`src/rtl/lsm_sequencer.sv`:
```
// Load/store-multiple sequencer: walks the IR register list and supplies the
// register number, transfer address and base write-back value to the datapath.
module lsm_sequencer (
    input  logic        CLK,
    input  logic        RST_N,
    input  logic [31:0] IR,
    input  logic [31:0] RN_VAL,
    input  logic        LSM_EN,
    input  logic [2:0]  LSM_IN,
    output logic        LSM_DETECT,
    output logic        LSM_END,
    output logic        BUSY,
    output logic [3:0]  REG_NUM,
    output logic [31:0] ADDR,
    output logic [31:0] WB_VAL
);

    typedef enum logic [1:0] {
        ST_IDLE,
        ST_ACTIVE,
        ST_DONE
    } state_t;

    localparam logic [2:0] CMD_LOAD  = 3'b001;
    localparam logic [2:0] CMD_NEXT  = 3'b010;
    localparam logic [2:0] CMD_CLEAR = 3'b011;

    state_t      state;
    logic [15:0] mask;
    logic [4:0]  count;

    logic [4:0]  load_count;
    logic [31:0] four_n;
    logic [31:0] load_addr;
    logic [31:0] load_wb;

    assign LSM_DETECT = (IR[27:25] == 3'b100);

    // LOAD-time arithmetic: the lowest address of the block is always the
    // first transfer, so the list is walked upwards for both U settings.
    always_comb begin
        // NOTE: every always_comb output gets a default first so no path
        // through the block can leave it unassigned and infer a latch.
        load_count = '0;
        for (int i = 0; i < 16; i++) begin
            load_count = load_count + 5'(IR[i]);
        end
        four_n = {25'd0, load_count, 2'b00};
        unique case (IR[24:23])
            2'b01:   load_addr = RN_VAL;
            2'b11:   load_addr = RN_VAL + 32'd4;
            2'b00:   load_addr = RN_VAL - four_n + 32'd4;
            default: load_addr = RN_VAL - four_n;
        endcase
        load_wb = IR[23] ? (RN_VAL + four_n) : (RN_VAL - four_n);
    end

    // Priority encode: scanning downwards lets the lowest set bit win.
    always_comb begin
        REG_NUM = '0;
        for (int i = 15; i >= 0; i--) begin
            if (mask[i]) begin
                REG_NUM = 4'(i);
            end
        end
    end

    always_ff @(posedge CLK or negedge RST_N) begin
        // NOTE: sequential state uses non-blocking assignments so every
        // register samples the pre-edge values, independent of statement order.
        if (!RST_N) begin
            state   <= ST_IDLE;
            mask    <= '0;
            count   <= '0;
            ADDR    <= '0;
            WB_VAL  <= '0;
            LSM_END <= 1'b0;
            BUSY    <= 1'b0;
        end else if (LSM_EN) begin
            case (LSM_IN)
                CMD_LOAD: begin
                    mask  <= IR[15:0];
                    count <= load_count;
                    ADDR  <= load_addr;
                    if (load_count == 5'd0) begin
                        state   <= ST_DONE;
                        WB_VAL  <= RN_VAL;
                        LSM_END <= 1'b1;
                        BUSY    <= 1'b0;
                    end else begin
                        state   <= ST_ACTIVE;
                        WB_VAL  <= load_wb;
                        LSM_END <= (load_count == 5'd1);
                        BUSY    <= 1'b1;
                    end
                end
                CMD_NEXT: begin
                    if (state == ST_ACTIVE) begin
                        count <= count - 5'd1;
                        ADDR  <= ADDR + 32'd4;
                        if (count == 5'd1) begin
                            state   <= ST_DONE;
                            mask    <= '0;
                            LSM_END <= 1'b1;
                            BUSY    <= 1'b0;
                        end else begin
                            mask    <= mask & (mask - 16'd1);
                            LSM_END <= (count == 5'd2);
                        end
                    end
                end
                CMD_CLEAR: begin
                    state   <= ST_IDLE;
                    mask    <= '0;
                    count   <= '0;
                    ADDR    <= '0;
                    LSM_END <= 1'b0;
                    BUSY    <= 1'b0;
                end
                default: begin
                end
            endcase
        end
    end

endmodule

```
`config.mk`:
```
export PLATFORM = asap7
export DESIGN_NAME = lsm_sequencer
export DESIGN_NICKNAME = d
export VERILOG_FILES = /design/src/rtl/lsm_sequencer.sv
export SDC_FILE = /design/constraint.sdc
export NUM_CORES = 1
export LEC_CHECK = 0
export BUFFER_PORTS_ARGS = -buffer_cell BUFx2_ASAP7_75t_R
export CAP_MARGIN = 0
export CORE_UTILIZATION = 50
export CORNER = BC
export DETAILED_ROUTE_END_ITERATION = 8
export PLACE_DENSITY = 0.8
export SYNTH_ARGS = -nofsm -noshare
export SYNTH_HDL_FRONTEND = slang
export SYNTH_SLANG_ARGS = --single-unit
```
`constraint.sdc`:
```
# times in ps, capacitances in fF
create_clock -name CLK -period 715 [get_ports CLK]
set_input_delay 0 -clock CLK [delete_from_list [all_inputs] [get_ports CLK]]
set_output_delay 0 -clock CLK [all_outputs]
set_load 0.5 [all_outputs]
```
## Yosys cells after proc, flatten, opt, wreduce, memory -nomap -nowiden

Cells that the tools add are included.

- Word-level logic and storage cells: 86
- Bits in latches: 0
- Register bits after elaboration: 89
- Output and inout bits: 71
- Memory bits (writable): 0
- Memories: 0
- Input bits: 70
- ROM bits: 0

- Shifts and indexed selects: 0
- $mul: 0
- Equality and inequality tests: 12
- Reductions and logical operators: 6
- Multiplexer cells: 38
- Add/sub/neg operators: 22
- Bitwise gates (word level): 1
- Divide/modulo/power cells: 0
- $lt $le $gt $ge: 0

Operator list:

| operator | number |
|---|---|
| $pmux 32 s3 | 2 |
| $add 32x3->32 const B | 3 |
| $mux 32 | 3 |
| $mux 4 | 16 |
| $add 5x1->5 | 11 |
| $pmux 16 s3 | 1 |
| $add 32x7->32 | 1 |
| $mux 16 | 2 |
| $sub 32x7->32 | 1 |
| $and 16x16->16 | 1 |
| $sub 16x1->16 const B | 1 |
| $pmux 5 s3 | 1 |
| $eq 5x1->1 const B | 2 |
| $eq 3x2->1 const B | 2 |
| $mux 1 | 6 |
| $mux 2 | 3 |
| $pmux 1 s3 | 2 |
| $pmux 2 s3 | 1 |
| $add 4x1->5 | 1 |
| $eq 5x2->1 const B | 1 |
| $logic_not 5->1 | 1 |
| $mux 5 | 1 |
| $sub 5x1->5 const B | 1 |
| $add 3x1->4 | 1 |
| other kinds (12) | 14 |

## Logic depth before layout (Yosys ltp)

Gate-level depths: netlist of the first run.

- Depth in word-level cells: 19
- Depth in mapped cells: 30
- Gate-level depth less buffers: 29

## Worst setup path after synthesis of the first run

Ideal clock, no wire load.

- Path kind: input to register
- From: input port IR[7]
- To: register ADDR[23]
- Slack: -64.8 ps
- Buffers on the path: 1
- Library setup time: 15.1 ps
- Cell stages on the path: 27
- Data required time: 699.9 ps
- Arrival: 764.7 ps
- Path through: INVx1 -> FAx1 -> INVx1 -> FAx1 -> INVx1 -> FAx1 -> INVx1 -> FAx1 -> AND2x2 -> FAx1 -> INVx1 -> FAx1 -> INVx1 -> FAx1 -> FAx1 -> AND4x1 -> BUFx2 -> OAI21x1 -> OR5x1 -> XNOR2x2 -> OA211x2 -> OA211x2 -> AND2x2 -> OA211x2 -> OR4x1 -> OA211x2 -> AOI21x1

- Word-level cells in the longest chain between the ends: 13

RTL lines:

| what | line | RTL |
|---|---|---|
| start: declaration | 6 | `input logic [31:0] IR,` |
| $add 5x1->5 (*) (9 in a row) | 46 | `load_count = load_count + 5'(IR[i]);` |
| $sub 32x7->32 (*) | 52, 53 |  |
| $add 32x3->32 | 52 | `2'b00: load_addr = RN_VAL - four_n + 32'd4;` |
| $pmux 32 s3 (*) | 49 | `unique case (IR[24:23])` |
| $pmux 32 s3 (*) | 80 | `case (LSM_IN)` |
| end signal: assignment | 84 | `ADDR <= load_addr;` |
| end signal: assignment | 100 | `ADDR <= ADDR + 32'd4;` |
| end: declaration | 14 | `output logic [31:0] ADDR,` |

Mark *: on every way between the ends. The rest lies on a longest branch, timed or not.
A chain may end at the register's enable or synchronous reset.

## Worst setup path after layout of the first run

- From: input port IR[11]
- To: register ADDR[31]

- Word-level cells in the longest chain between the ends: 9

RTL lines:

| what | line |
|---|---|
| $add 5x1->5 (*) (5 in a row) | 46 |
| $sub 32x7->32 (*) | 52, 53 |
| $add 32x3->32 | 52 |
| $pmux 32 s3 (*) | 49 |
| $pmux 32 s3 (*) | 80 |

Marks and branches as above.

==> results of run 1 <==
state kept, by name (all words and copies together), names as in the netlist:
register / count
ADDR: 32
LSM_END: 1
WB_VAL: 32
count: 5
mask: 16
state: 2
worst register-to-register path, delay by kind of cell (launching register included):
family / cells / stage delay [ps]
AOI/OAI and AO/OA: 2 / 29
xor gates and xnor gates: 1 / 16
and+or+nand+nor: 9 / 317
DFF: 1 / 53
cells in the final DEF, fill, tap and decap left out, types with 45 or more instances in the layout:
| cell type | synthesis | layout |
|---|---|---|
| BUFx2 | 74 | 234 |
| INVx1 | 150 | 147 |
| AO21x1 | 128 | 128 |
| DFFASRHQNx1 | 88 | 88 |
| TIEHIx1 | 1 | 88 |
| AND2x2 | 60 | 59 |
| OA21x2 | 53 | 53 |
| AND3x1 | 50 | 49 |
| NOR2x1 | 45 | 45 |
power by group through the flow:
stage | Combinational [W] | Clock [W] | Sequential, W
floorplan | 0.000466 | 0 | 0.000262
global placement | 0.000586 | 0 | 0.000267
detailed placement | 0.000591 | 0 | 0.000268
CTS | 0.000611 | 0.000119 | 0.000263
global route | 0.000643 | 0.000125 | 0.000267
finish | 0.000619 | 0.000119 | 0.000264
through the flow:
stage | TNS (ps) | std cells | area [sq um] | hold slack [ps] | total power, W
2_1_floorplan | -147 | 1200 | 137 | -16.9 | 0.000728
3_3_place_gp | 0 | 1398 | 147 | 15.0 | 0.000853
3_5_place_dp | -22.9 | 1398 | 147 | 15.0 | 0.000859
4_1_cts | 0 | 1517 | 157 | 0.0865 | 0.000993
5_1_grt | -10.4 | 1523 | 157 | 0.0171 | 0.00103
6_report | 0 | 1523 | 157 | -0.818 | 0.00100
layout make-up:
cell class,count,area share
clock buffer,9,0.00585
clock inverter,7,0.00835
inverter,150,0.0421
multi-input combinational,795,0.558
sequential,88,0.212
tap,120,0.0223
tie,88,0.0245
timing repair buffer,266,0.126
path summary, 6_finish.rpt:
kind,cells past startpoint,slack [ps],endpoint
max,27,17,ADDR[31]$_DFFE_PN0P_
min,4,-0.8,ADDR[30]$_DFFE_PN0P_
max reg2reg,12,285,ADDR[31]$_DFFE_PN0P_
min reg2reg,1,39,state[0]$_DFFE_PN0P_
max in group asynchronous,4,677,WB_VAL[5]$_DFFE_PN0P_
min in group CLK,4,0.8,WB_VAL[15]$_DFFE_PN0P_
cell families (layout without fill, tap and decap cells):
kind of cell / count (synthesis) / after routing / share of synthesized area
xor+xnor: 74 / 74 / 0.0892
flops: 88 / 88 / 0.250
simple gates: 354 / 354 / 0.252
fa+ha+maj: 17 / 17 / 0.0260
compound gates: 350 / 350 / 0.289
buf+inv: 229 / 432 / 0.0932
other cells: 1 / 88 / 0.000328
layer usage:
layer / part of all wire / vias to the layer above / GRT usage
M1: - / 4345 / -
M2: 0.34 / 6387 / 0.300
M3: 0.48 / 1085 / 0.244
M4: 0.14 / 148 / 0.0302
M5: 0.038 / 4 / 0.0344
M6: 0 / 2 / 0
M7: 0.00028 / - / 0
timing repair:
item	4_1_cts	5_1_grt
endpoints found under the setup margin	0	20
hold buffers	103	2
endpoints found under the hold margin	82	2
gates resized for setup	0	2
setup buffers	0	4
==> summary.md, run 1 <==
| Metric | Value |
|---|---|
| Hold WS | -0.818 ps |
| Clk sinks | 88 |
| Post-route M2 wirelength | 1.20 mm |
| Die W | 18.3 um |
| Pwr Density | 6380 nW/um^2 |
| Cts bufs inserted | 9 |
| Multi-input logic area | 87.7 sq um |
| Power share of the combinational group | 0.618 |
| Leak pwr | 88.6 nW |
| Fill cell count | 1349 |
| Final GP Congestion | 0.611 |
| Syn Inst Count | 1113 |
| Total number of vias | 12.0k |
| Crit. End Element | flip-flop |
| Max Clock Freq | 1430 MHz |
| Warnings from Yosys | 1 |
| WP data arrival | 734 ps |
| Synthesized area per cell | 0.120 sq um |
| Failing checks | negative hold slack |
| Synth Flop Type | DFFASRHQNx1 |
| Synth top area share | 0.250 |
| Tmin final | 698 ps |
| CP peak stage delay | 55 ps |
| Area of the mapped netlist | 133 sq um |
| Switching Power | 0.000430 W |
| DIE HEIGHT | 18.3 um |
| Row Count | 60 |
| Global Route Usage Sum | 0.124 |
| Critical path launch point | IR[11] |
| Seq pwr share | 0.263 |
| Routed wire length | 3.55 mm |
| Fin nets | 1485 |
| Root buf cell | BUFx4 |
| Die area | 336 sq um |
| Diodes inserted | 0 |
| Hold Path Class | primary input to async pin |
| Sw frac | 0.429 |
| Synth cell count leaders | INVx1 (150), AO21x1 (128), DFFASRHQNx1 (88) |
| DRC | 0 |
| WL/cell | 2.33 um |
| Crit share post-route | 0.976 |
| Vias in the first global route | 10.5k |
| Initial Util | 0.506 |
| Top cells by area, synth | DFFASRHQNx1 (25%), AO21x1 (8.4%), XNOR2x2 (5.3%) |
| Max-slew violation count | 0 |
| Largest net degree at the start of global routing | 57 |
| Vias/cell | 7.86 |
| FF+latch count, synth | 88 |
| GRT overflow | 0 |
| Distinct cells, synth | 44 |
| Pre-CTS WS | -6.10 ps |
| Maxcap violations | 0 |
| Worst setup margin | 16.9 ps |
| CTS tree | done |
| Internal power | 0.000572 W |
| Crit path top cell by count | FAx1 |
| Max VDD drop | 0.00379 V |
| Number of H-tree levels | 3 |
| Crit path buffers/inverters | 8 |
| Slew @ Worst Pin | 226 ps |
| Clock skew | 4.68 ps |
| Top cell type by total area after synthesis | DFFASRHQNx1 |
| M3 routed wirelength | 1.70 mm |
| Final Hold Viols | 8 |
| First-pass GRT wire length | 5.48 mm |
| Register cell area after layout | 33.4 sq um |
| M4 routed WL | 513 um |
| Worst Setup Start Kind | primary input |
| Slew headroom | 0.293 |
| Critical R2R Launch | ADDR[2]$_DFFE_PN0P_ |
| Count leader, synth | INVx1 |
| Clk slew on worst S/H paths | 22 ps |
| Port Buffers | 129 |
| Worst skew pair latency | 54 ps |
| CP Class | primary input to flip-flop |
| Detailed Route Iter0 Violations | 433 |
| Slowest-stage cell, CP | FAx1 |
| Final setup viols | 0 |
| Core area | 263 sq um |
| Share of cells above drive strength 1 | 0.399 |
| Worst Path Required | 751 ps |
| Layout area overhead | 17.9% |
| CTS Buffer Depth | 2 |
| CP delay by family, top | adder cells |
| DRT antenna net count | 0 |
| Clock share of power | 0.119 |
| IO Pins | 141 |
| Sequential share of the synthesized area | 0.250 |
| Status | complete, but fails checks |
| End-of-flow core utilization | 0.597 |
| Asr flop ratio synth | 1.00 |
| CP max FO | 11 |
| DRT Pass-1 Iters | 6 |
| HPWL Detailed | 2.53 mm |
Power figures use the tool's default switching activity.
==> run 2: changes to the inputs <==
==> constraint.sdc (replaced) <==
# times in ps, capacitances in fF
create_clock -name CLK -period 610 [get_ports CLK]
set_input_delay 0 -clock CLK [delete_from_list [all_inputs] [get_ports CLK]]
set_output_delay 0 -clock CLK [all_outputs]
set_load 0.5 [all_outputs]
==> summary.md, run 2 (synthesis gave the netlist of run 1 again) <==
| Metric | Value |
|---|---|
| Top Registers | ADDR (32), WB_VAL (32), mask (16) |
| Slew @ Worst Pin | 238 ps (+11.3 ps) |
| IO Pins | 141 (unchanged) |
| Clk slew on worst S/H paths | 25 ps (+3 ps) |
| Die area | 336 sq um (unchanged) |
| Hold Path Class | primary input to flip-flop |
| Pwr Density | 7700 nW/um^2 (+21%) |
| WP data arrival | 681 ps (-53 ps) |
| Crit share post-route | 1.06 |
| Number of H-tree levels | 3 (unchanged) |
| Hold WS | 1.29 ps (+2.11 ps) |
| Clock share of power | 0.108 (-0.011) |
| CP Class | primary input to flip-flop |
| Worst Path Required | 647 ps (-104 ps) |
| Slowest-stage cell, CP | FAx1 |
| Power share of the combinational group | 0.654 (+0.036) |
| Detailed Route Iter0 Violations | 269 (-38%) |
| DRT antenna net count | 0 (unchanged) |
| Maxcap violations | 0 (unchanged) |
| Register cell area after layout | 33.4 sq um (unchanged) |
| Root buf cell | BUFx4 |
| End-of-flow core utilization | 0.639 (+0.0425) |
| CP peak stage delay | 43 ps (-12 ps) |
| Initial Util | 0.506 (unchanged) |
| Finished Cell Area | 168 sq um (+7.1%) |
| Largest net degree at the start of global routing | 66 (+16%) |
| Final Hold Viols | 0 (-8) |
| Commonest cells after routing, fill and taps aside | BUFx2 (220), INVx1 (145), AO21x1 (127) |
| Share of cells above drive strength 1 | 0.449 (+0.0501) |
| CTS tree | done |
| End point of the critical path | ADDR[23]$_DFFE_PN0P_ |
| Critical path launch point | IR[5] |
| Worst setup margin | -34.1 ps (-50.9 ps) |
| Reg2Reg Setup Slack | 180 ps (-104 ps) |
| Die W | 18.3 um (unchanged) |
| Critical R2R Launch | ADDR[2]$_DFFE_PN0P_ |
| Slew headroom | 0.258 (-0.0353) |
| Port Buffers | 129 (unchanged) |
| DRC | 0 (unchanged) |
| Failing checks | negative setup slack |
| Internal power | 0.000764 W (+33%) |
| First-pass GRT wire length | 5.74 mm (+4.6%) |
| Commonest non-fill, non-tap cell in the layout | BUFx2 |
| HPWL Detailed | 2.67 mm (+5.7%) |
| RR Endpoint | ADDR[31]$_DFFE_PN0P_ |
| CP max FO | 5 (-6) |
| Global Route Usage Sum | 0.130 (+0.00541) |
| WL/cell | 2.31 um (-0.71%) |
| Cts bufs inserted | 9 (unchanged) |
| Sw frac | 0.411 (-0.0183) |
| Seq pwr share | 0.238 (-0.025) |
| Layout area overhead | 26.3% |
| DIE HEIGHT | 18.3 um (unchanged) |
| Fin nets | 1578 (+6.3%) |
| Final setup viols | 27 (+27) |
| Status | complete, but fails checks |
| Clk sinks | 88 (unchanged) |
| Row Count | 60 (unchanged) |
| Core area | 263 sq um (unchanged) |
| Diodes inserted | 0 (unchanged) |
| Worst Reg-to-Reg Cells | 12 (unchanged) |
| Max VDD drop | 0.00493 V (+30%) |
| RSZ-0062 raised after global routing | true |
| GRT overflow | 0 (unchanged) |
| Clock skew | 4.80 ps (+0.123 ps) |
| CTS Buffer Depth | 2 (unchanged) |
| Crit path top cell by count | FAx1 |
| Final GP Congestion | 0.607 (-0.65%) |
| Max-slew violation count | 0 (unchanged) |
| Worst Setup Start Kind | primary input |
| Worst skew pair latency | 52 ps (about the same) |
| Leak pwr | 102 nW (+15%) |
| Max Clock Freq | 1550 MHz |
| Vias/cell | 7.80 (-0.73%) |
| Pre-CTS WS | -96.5 ps (-90.4 ps) |
| Fill cell count | 1293 (-4.2%) |
| Switching Power | 0.000532 W (+24%) |
| DRT Pass-1 Iters | 4 (-2) |
| Post-place instance area | 155 sq um (+5.3%) |
| Total number of vias | 12.6k (+5.3%) |
| Tmin final | 644 ps |
| Crit. End Element | flip-flop |
| Routed wire length | 3.74 mm (+5.4%) |
| Multi-input logic area | 89.1 sq um (+1.5%) |
| Vias in the first global route | 11.0k (+5.5%) |
[run 2: changes by cell type in the layout (fill, tap and decap cells not counted), moves of 3 or more]
cell / before / now
AND2x2: 59 / 55
NOR2x1: 45 / 42
AND2x4: 1 / 5
NOR2x2: 0 / 3
BUFx3: 32 / 112
NAND2x2: 0 / 3
BUFx2: 234 / 220
AND3x1: 49 / 46
BUFx6f: 0 / 24
NAND2x1: 39 / 36
[run 2: worst min path at each step]
stage	slack [ps]	cells after the start	end	from
global route	0.4	4	WB_VAL[27]$_DFFE_PN0P_	RN_VAL[27]
global placement	15	2	mask[12]$_DFFE_PN0P_	IR[12]
CTS	0.004	4	WB_VAL[15]$_DFFE_PN0P_	RN_VAL[15]
detailed placement	16	2	ADDR[0]$_DFFE_PN0P_	RN_VAL[0]
floorplan	-17	0	ADDR[0]$_DFFE_PN0P_	RST_N
finish	1	4	WB_VAL[16]$_DFFE_PN0P_	RN_VAL[16]
[run 2: layout make-up]
class,count,share of cell area
multi-input cells,795,0.529
flip-flops and latches,88,0.198
repair buffers,359,0.178
inverters,150,0.0397
tie cells,88,0.0229
well taps,120,0.0208
clock buffers,10,0.00650
clock inverters,6,0.00485
[run 2: routing by layer]
metal / GRT usage / wire length (um)
M2: 0.314 / 1230
M3: 0.258 / 1800
M4: 0.0315 / 570
M5: 0.0316 / 131
M6: 0 / 1
M7: 0.00100 / 3
[run 2: critical path: cells and delay by family]
family                     cells  cell delay [ps]
and+or+nand+nor                4               95
AOI/OAI and AO/OA              8              187
adders and majority gates      7              235
buffers and inverters         11              157
[run 2: per-stage QoR]
step	power, W	TNS, ps	cells
after detailed placement	0.00107	-2193	1473
after CTS	0.00127	-228	1604
after global routing	0.00133	-994	1616
after floorplan	0.000858	-3188	1200
after global placement	0.00106	-1790	1473
final	0.00130	-444	1616
[run 2: timing repair]
item	4_1_cts	5_1_grt
hold endpoints to repair	68	1
hold buffers	97	1
resized for setup	33	24
setup buffers	17	12
pin swaps	33	52
endpoints found under the setup margin	24	36
cloned	1	0
[run 2: power by group through the flow]
stage          registers (W)  logic [W]  clock network [W]
6_report            0.000309   0.000847           0.000140
5_1_grt             0.000312   0.000875           0.000147
4_1_cts             0.000308   0.000817           0.000141
3_3_place_gp        0.000312   0.000746                  0
3_5_place_dp        0.000314   0.000752                  0
2_1_floorplan       0.000307   0.000551                  0
==> run 3: changes to the inputs <==
==> constraint.sdc (replaced) <==
# times in ps, capacitances in fF
create_clock -name CLK -period 585 [get_ports CLK]
set_input_delay 0 -clock CLK [delete_from_list [all_inputs] [get_ports CLK]]
set_output_delay 0 -clock CLK [all_outputs]
set_load 0.5 [all_outputs]
==> summary.md, run 3 (synthesis gave the netlist of run 1 again) <==
| Metric | Value |
|---|---|
| Status | complete, but fails checks |
| Failing checks | negative hold slack, negative setup slack |
| DIE HEIGHT | 18.3 um (unchanged) |
| Routed wire length | 3.81 mm (+1.8%) |
| Vias in the first global route | 11.0k (-0.24%) |
| Detailed Route Iter0 Violations | 414 (+54%) |
| GRT overflow | 0 (unchanged) |
| Finished Cell Area | 169 sq um (+0.54%) |
| Post-route M2 wirelength | 1.24 mm (+0.73%) |
| First-pass GRT wire length | 5.77 mm (+0.63%) |
| Crit share post-route | 1.11 |
| DRC | 0 (unchanged) |
| CTS tree | done |
| Seq pwr share | 0.237 (about the same) |
| Clk sinks | 88 (unchanged) |
| Top Registers | ADDR (32), WB_VAL (32), mask (16) |
| Sw frac | 0.407 (-0.00348) |
| End-of-flow core utilization | 0.643 (+0.00343) |
| Total number of vias | 12.6k (-0.47%) |
| Post-place instance area | 154 sq um (-0.35%) |
| Port Buffers | 129 (unchanged) |
| Clock share of power | 0.114 (+0.006) |
| Max VDD drop | 0.00451 V (-8.4%) |
| Cts bufs inserted | 9 (unchanged) |
| Final setup viols | 35 (+30%) |
| Worst skew pair latency | 51 ps (about the same) |
| Worst Reg-to-Reg Cells | 12 (unchanged) |
| Row Count | 60 (unchanged) |
| M4 routed WL | 574 um (+0.70%) |
| Hold Path Class | primary input to async pin |
| Die area | 336 sq um (unchanged) |
| Power share of the combinational group | 0.649 (-0.005) |
| DRT Pass-1 Iters | 6 (+2) |
| Worst setup margin | -62.3 ps (-28.3 ps) |
| Hold WS | -3.22 ps (-4.52 ps) |
| Root buf cell | BUFx4 |
| CP Class | primary input to flip-flop |
| Overall Power | 0.00136 W (+5.1%) |
| Leak pwr | 103 nW (+1.4%) |
| Commonest non-fill, non-tap cell in the layout | BUFx2 |
| Die W | 18.3 um (unchanged) |
| WL/cell | 2.34 um (+1.4%) |
| Global Route Usage Sum | 0.131 (+0.00178) |
| Initial Util | 0.506 (unchanged) |
| WP data arrival | 683 ps (+2 ps) |
| Pwr Density | 8050 nW/um^2 (+4.5%) |
| RR Endpoint | ADDR[31]$_DFFE_PN0P_ |
| Switching Power | 0.000554 W (+4.2%) |
| Worst Path Required | 621 ps (-26 ps) |
| Commonest cells after routing, fill and taps aside | BUFx2 (220), INVx1 (146), AO21x1 (125) |
| Max Clock Freq | 1540 MHz |
| Fin nets | 1585 (+0.44%) |
| Core area | 263 sq um (unchanged) |
| Share of cells above drive strength 1 | 0.454 (+0.00523) |
| Diodes inserted | 0 (unchanged) |
| Setup TNS | -1371 ps (-927 ps) |
| M3 routed wirelength | 1.87 mm (+4.0%) |
| Maxcap violations | 0 (unchanged) |
| Slew @ Worst Pin | 247 ps (+9.04 ps) |
| Clk slew on worst S/H paths | 22 ps (-3 ps) |
| Vias/cell | 7.73 (-0.90%) |
| Max-slew violation count | 0 (unchanged) |
| Final Hold Viols | 5 (+5) |
| CTS Buffer Depth | 2 (unchanged) |
| Layout area overhead | 27.0% |
| Clock skew | 4.30 ps (-0.502 ps) |
| IO Pins | 141 (unchanged) |
| DRT antenna net count | 0 (unchanged) |
| HPWL Detailed | 2.67 mm (about the same) |
| Critical R2R Launch | ADDR[2]$_DFFE_PN0P_ |
| Largest net degree at the start of global routing | 67 (+1.5%) |
| Worst Setup Start Kind | primary input |
| CP max FO | 5 (unchanged) |
| Tmin final | 647 ps |
| Final GP Congestion | 0.625 (+2.8%) |
| Crit. End Element | flip-flop |
| RSZ-0062 raised after global routing | true |
| Reg2Reg Setup Slack | 153 ps (-28 ps) |
| Slew headroom | 0.230 (-0.0282) |
| Number of H-tree levels | 3 (unchanged) |
| Internal power | 0.000807 W (+5.7%) |
[run 3: cell types whose count changed in the layout (fill, tap and decap cells not counted), moves of 2 or more]
cell / delta
BUFx3: +6
INVx3: -3
AO21x1: -2
AO21x2: +2
NAND2x1: -2
NAND2x2: +2
[run 3: timing repair]
action,4_1_cts,5_1_grt
hold buffers,99,1
endpoints found under the setup margin,30,37
gates cloned,0,1
setup buffers,21,19
pin swaps,42,53
hold endpoints to repair,76,1
gates resized for setup,40,26
[run 3: area by class of cell]
| type | instances | area (sq um) |
|---|---|---|
| tap | 120 | 3.50 |
| multi-input combinational | 795 | 89.2 |
| sequential | 88 | 33.4 |
| clock inverter | 5 | 0.729 |
| fill | 1290 | 94.1 |
| clock buffer | 11 | 1.33 |
| inverter | 150 | 6.65 |
| tie | 88 | 3.85 |
| timing repair buffer | 366 | 30.6 |
[run 3: worst max-delay path: stages]
cell and delay [ps]:
BUFx3 11, INVx2 6, FAx1 38, INVx1 15
FAx1 37, INVx1 14, FAx1 40, INVx1 14
FAx1 43, AND2x2 24, FAx1 19, INVx1 14
FAx1 43, INVx1 20, FAx1 28, BUFx3 22
OA211x2 27, OR3x2 27, AO221x1 29, BUFx6f 18
OA211x2 22, OR3x1 24, OA211x2 30, AND2x4 17
OA211x2 26, OR4x1 28, OA211x2 30, AOI21x1 10
[run 3: metal layers]
layer,GRT usage,vias to the layer above,share of wire
M7,0.00134,-,0.0011
M6,0,2,0
M5,0.0295,2,0.030
M4,0.0340,136,0.15
M3,0.264,1216,0.49
M2,0.314,6650,0.33
M1,-,4544,-
[run 3: through the flow]
stage	worst slack, ps	std cells	hold slack, ps
floorplan	-159	1200	-16.9
global placement	-101	1468	15.4
detailed placement	-113	1468	15.5
CTS	-42.4	1604	0.509
global route	-73.9	1623	-0.144
finish	-62.3	1623	-3.22
[run 3: how the worst max path moves through the flow]
stage            from                      to  slack (ps)  depth (start not counted)
6_report        IR[9]    ADDR[23]$_DFFE_PN0P_         -62                         28
4_1_cts        IR[13]    ADDR[23]$_DFFE_PN0P_         -42                         26
2_1_floorplan   IR[3]    ADDR[23]$_DFFE_PN0P_        -159                         25
5_1_grt         IR[0]  WB_VAL[31]$_DFFE_PN0P_         -74                         28
3_5_place_dp    IR[3]    ADDR[28]$_DFFE_PN0P_        -113                         26
3_3_place_gp    IR[3]    ADDR[23]$_DFFE_PN0P_        -101                         27
[run 3: power by group through the flow]
stage / Clock [W] / Sequential [W] / Combinational [W]
3_5_place_dp: 0 / 0.000327 / 0.000772
6_report: 0.000155 / 0.000323 / 0.000884
5_1_grt: 0.000161 / 0.000326 / 0.000912
4_1_cts: 0.000154 / 0.000321 / 0.000828
3_3_place_gp: 0 / 0.000326 / 0.000764
2_1_floorplan: 0 / 0.000320 / 0.000578
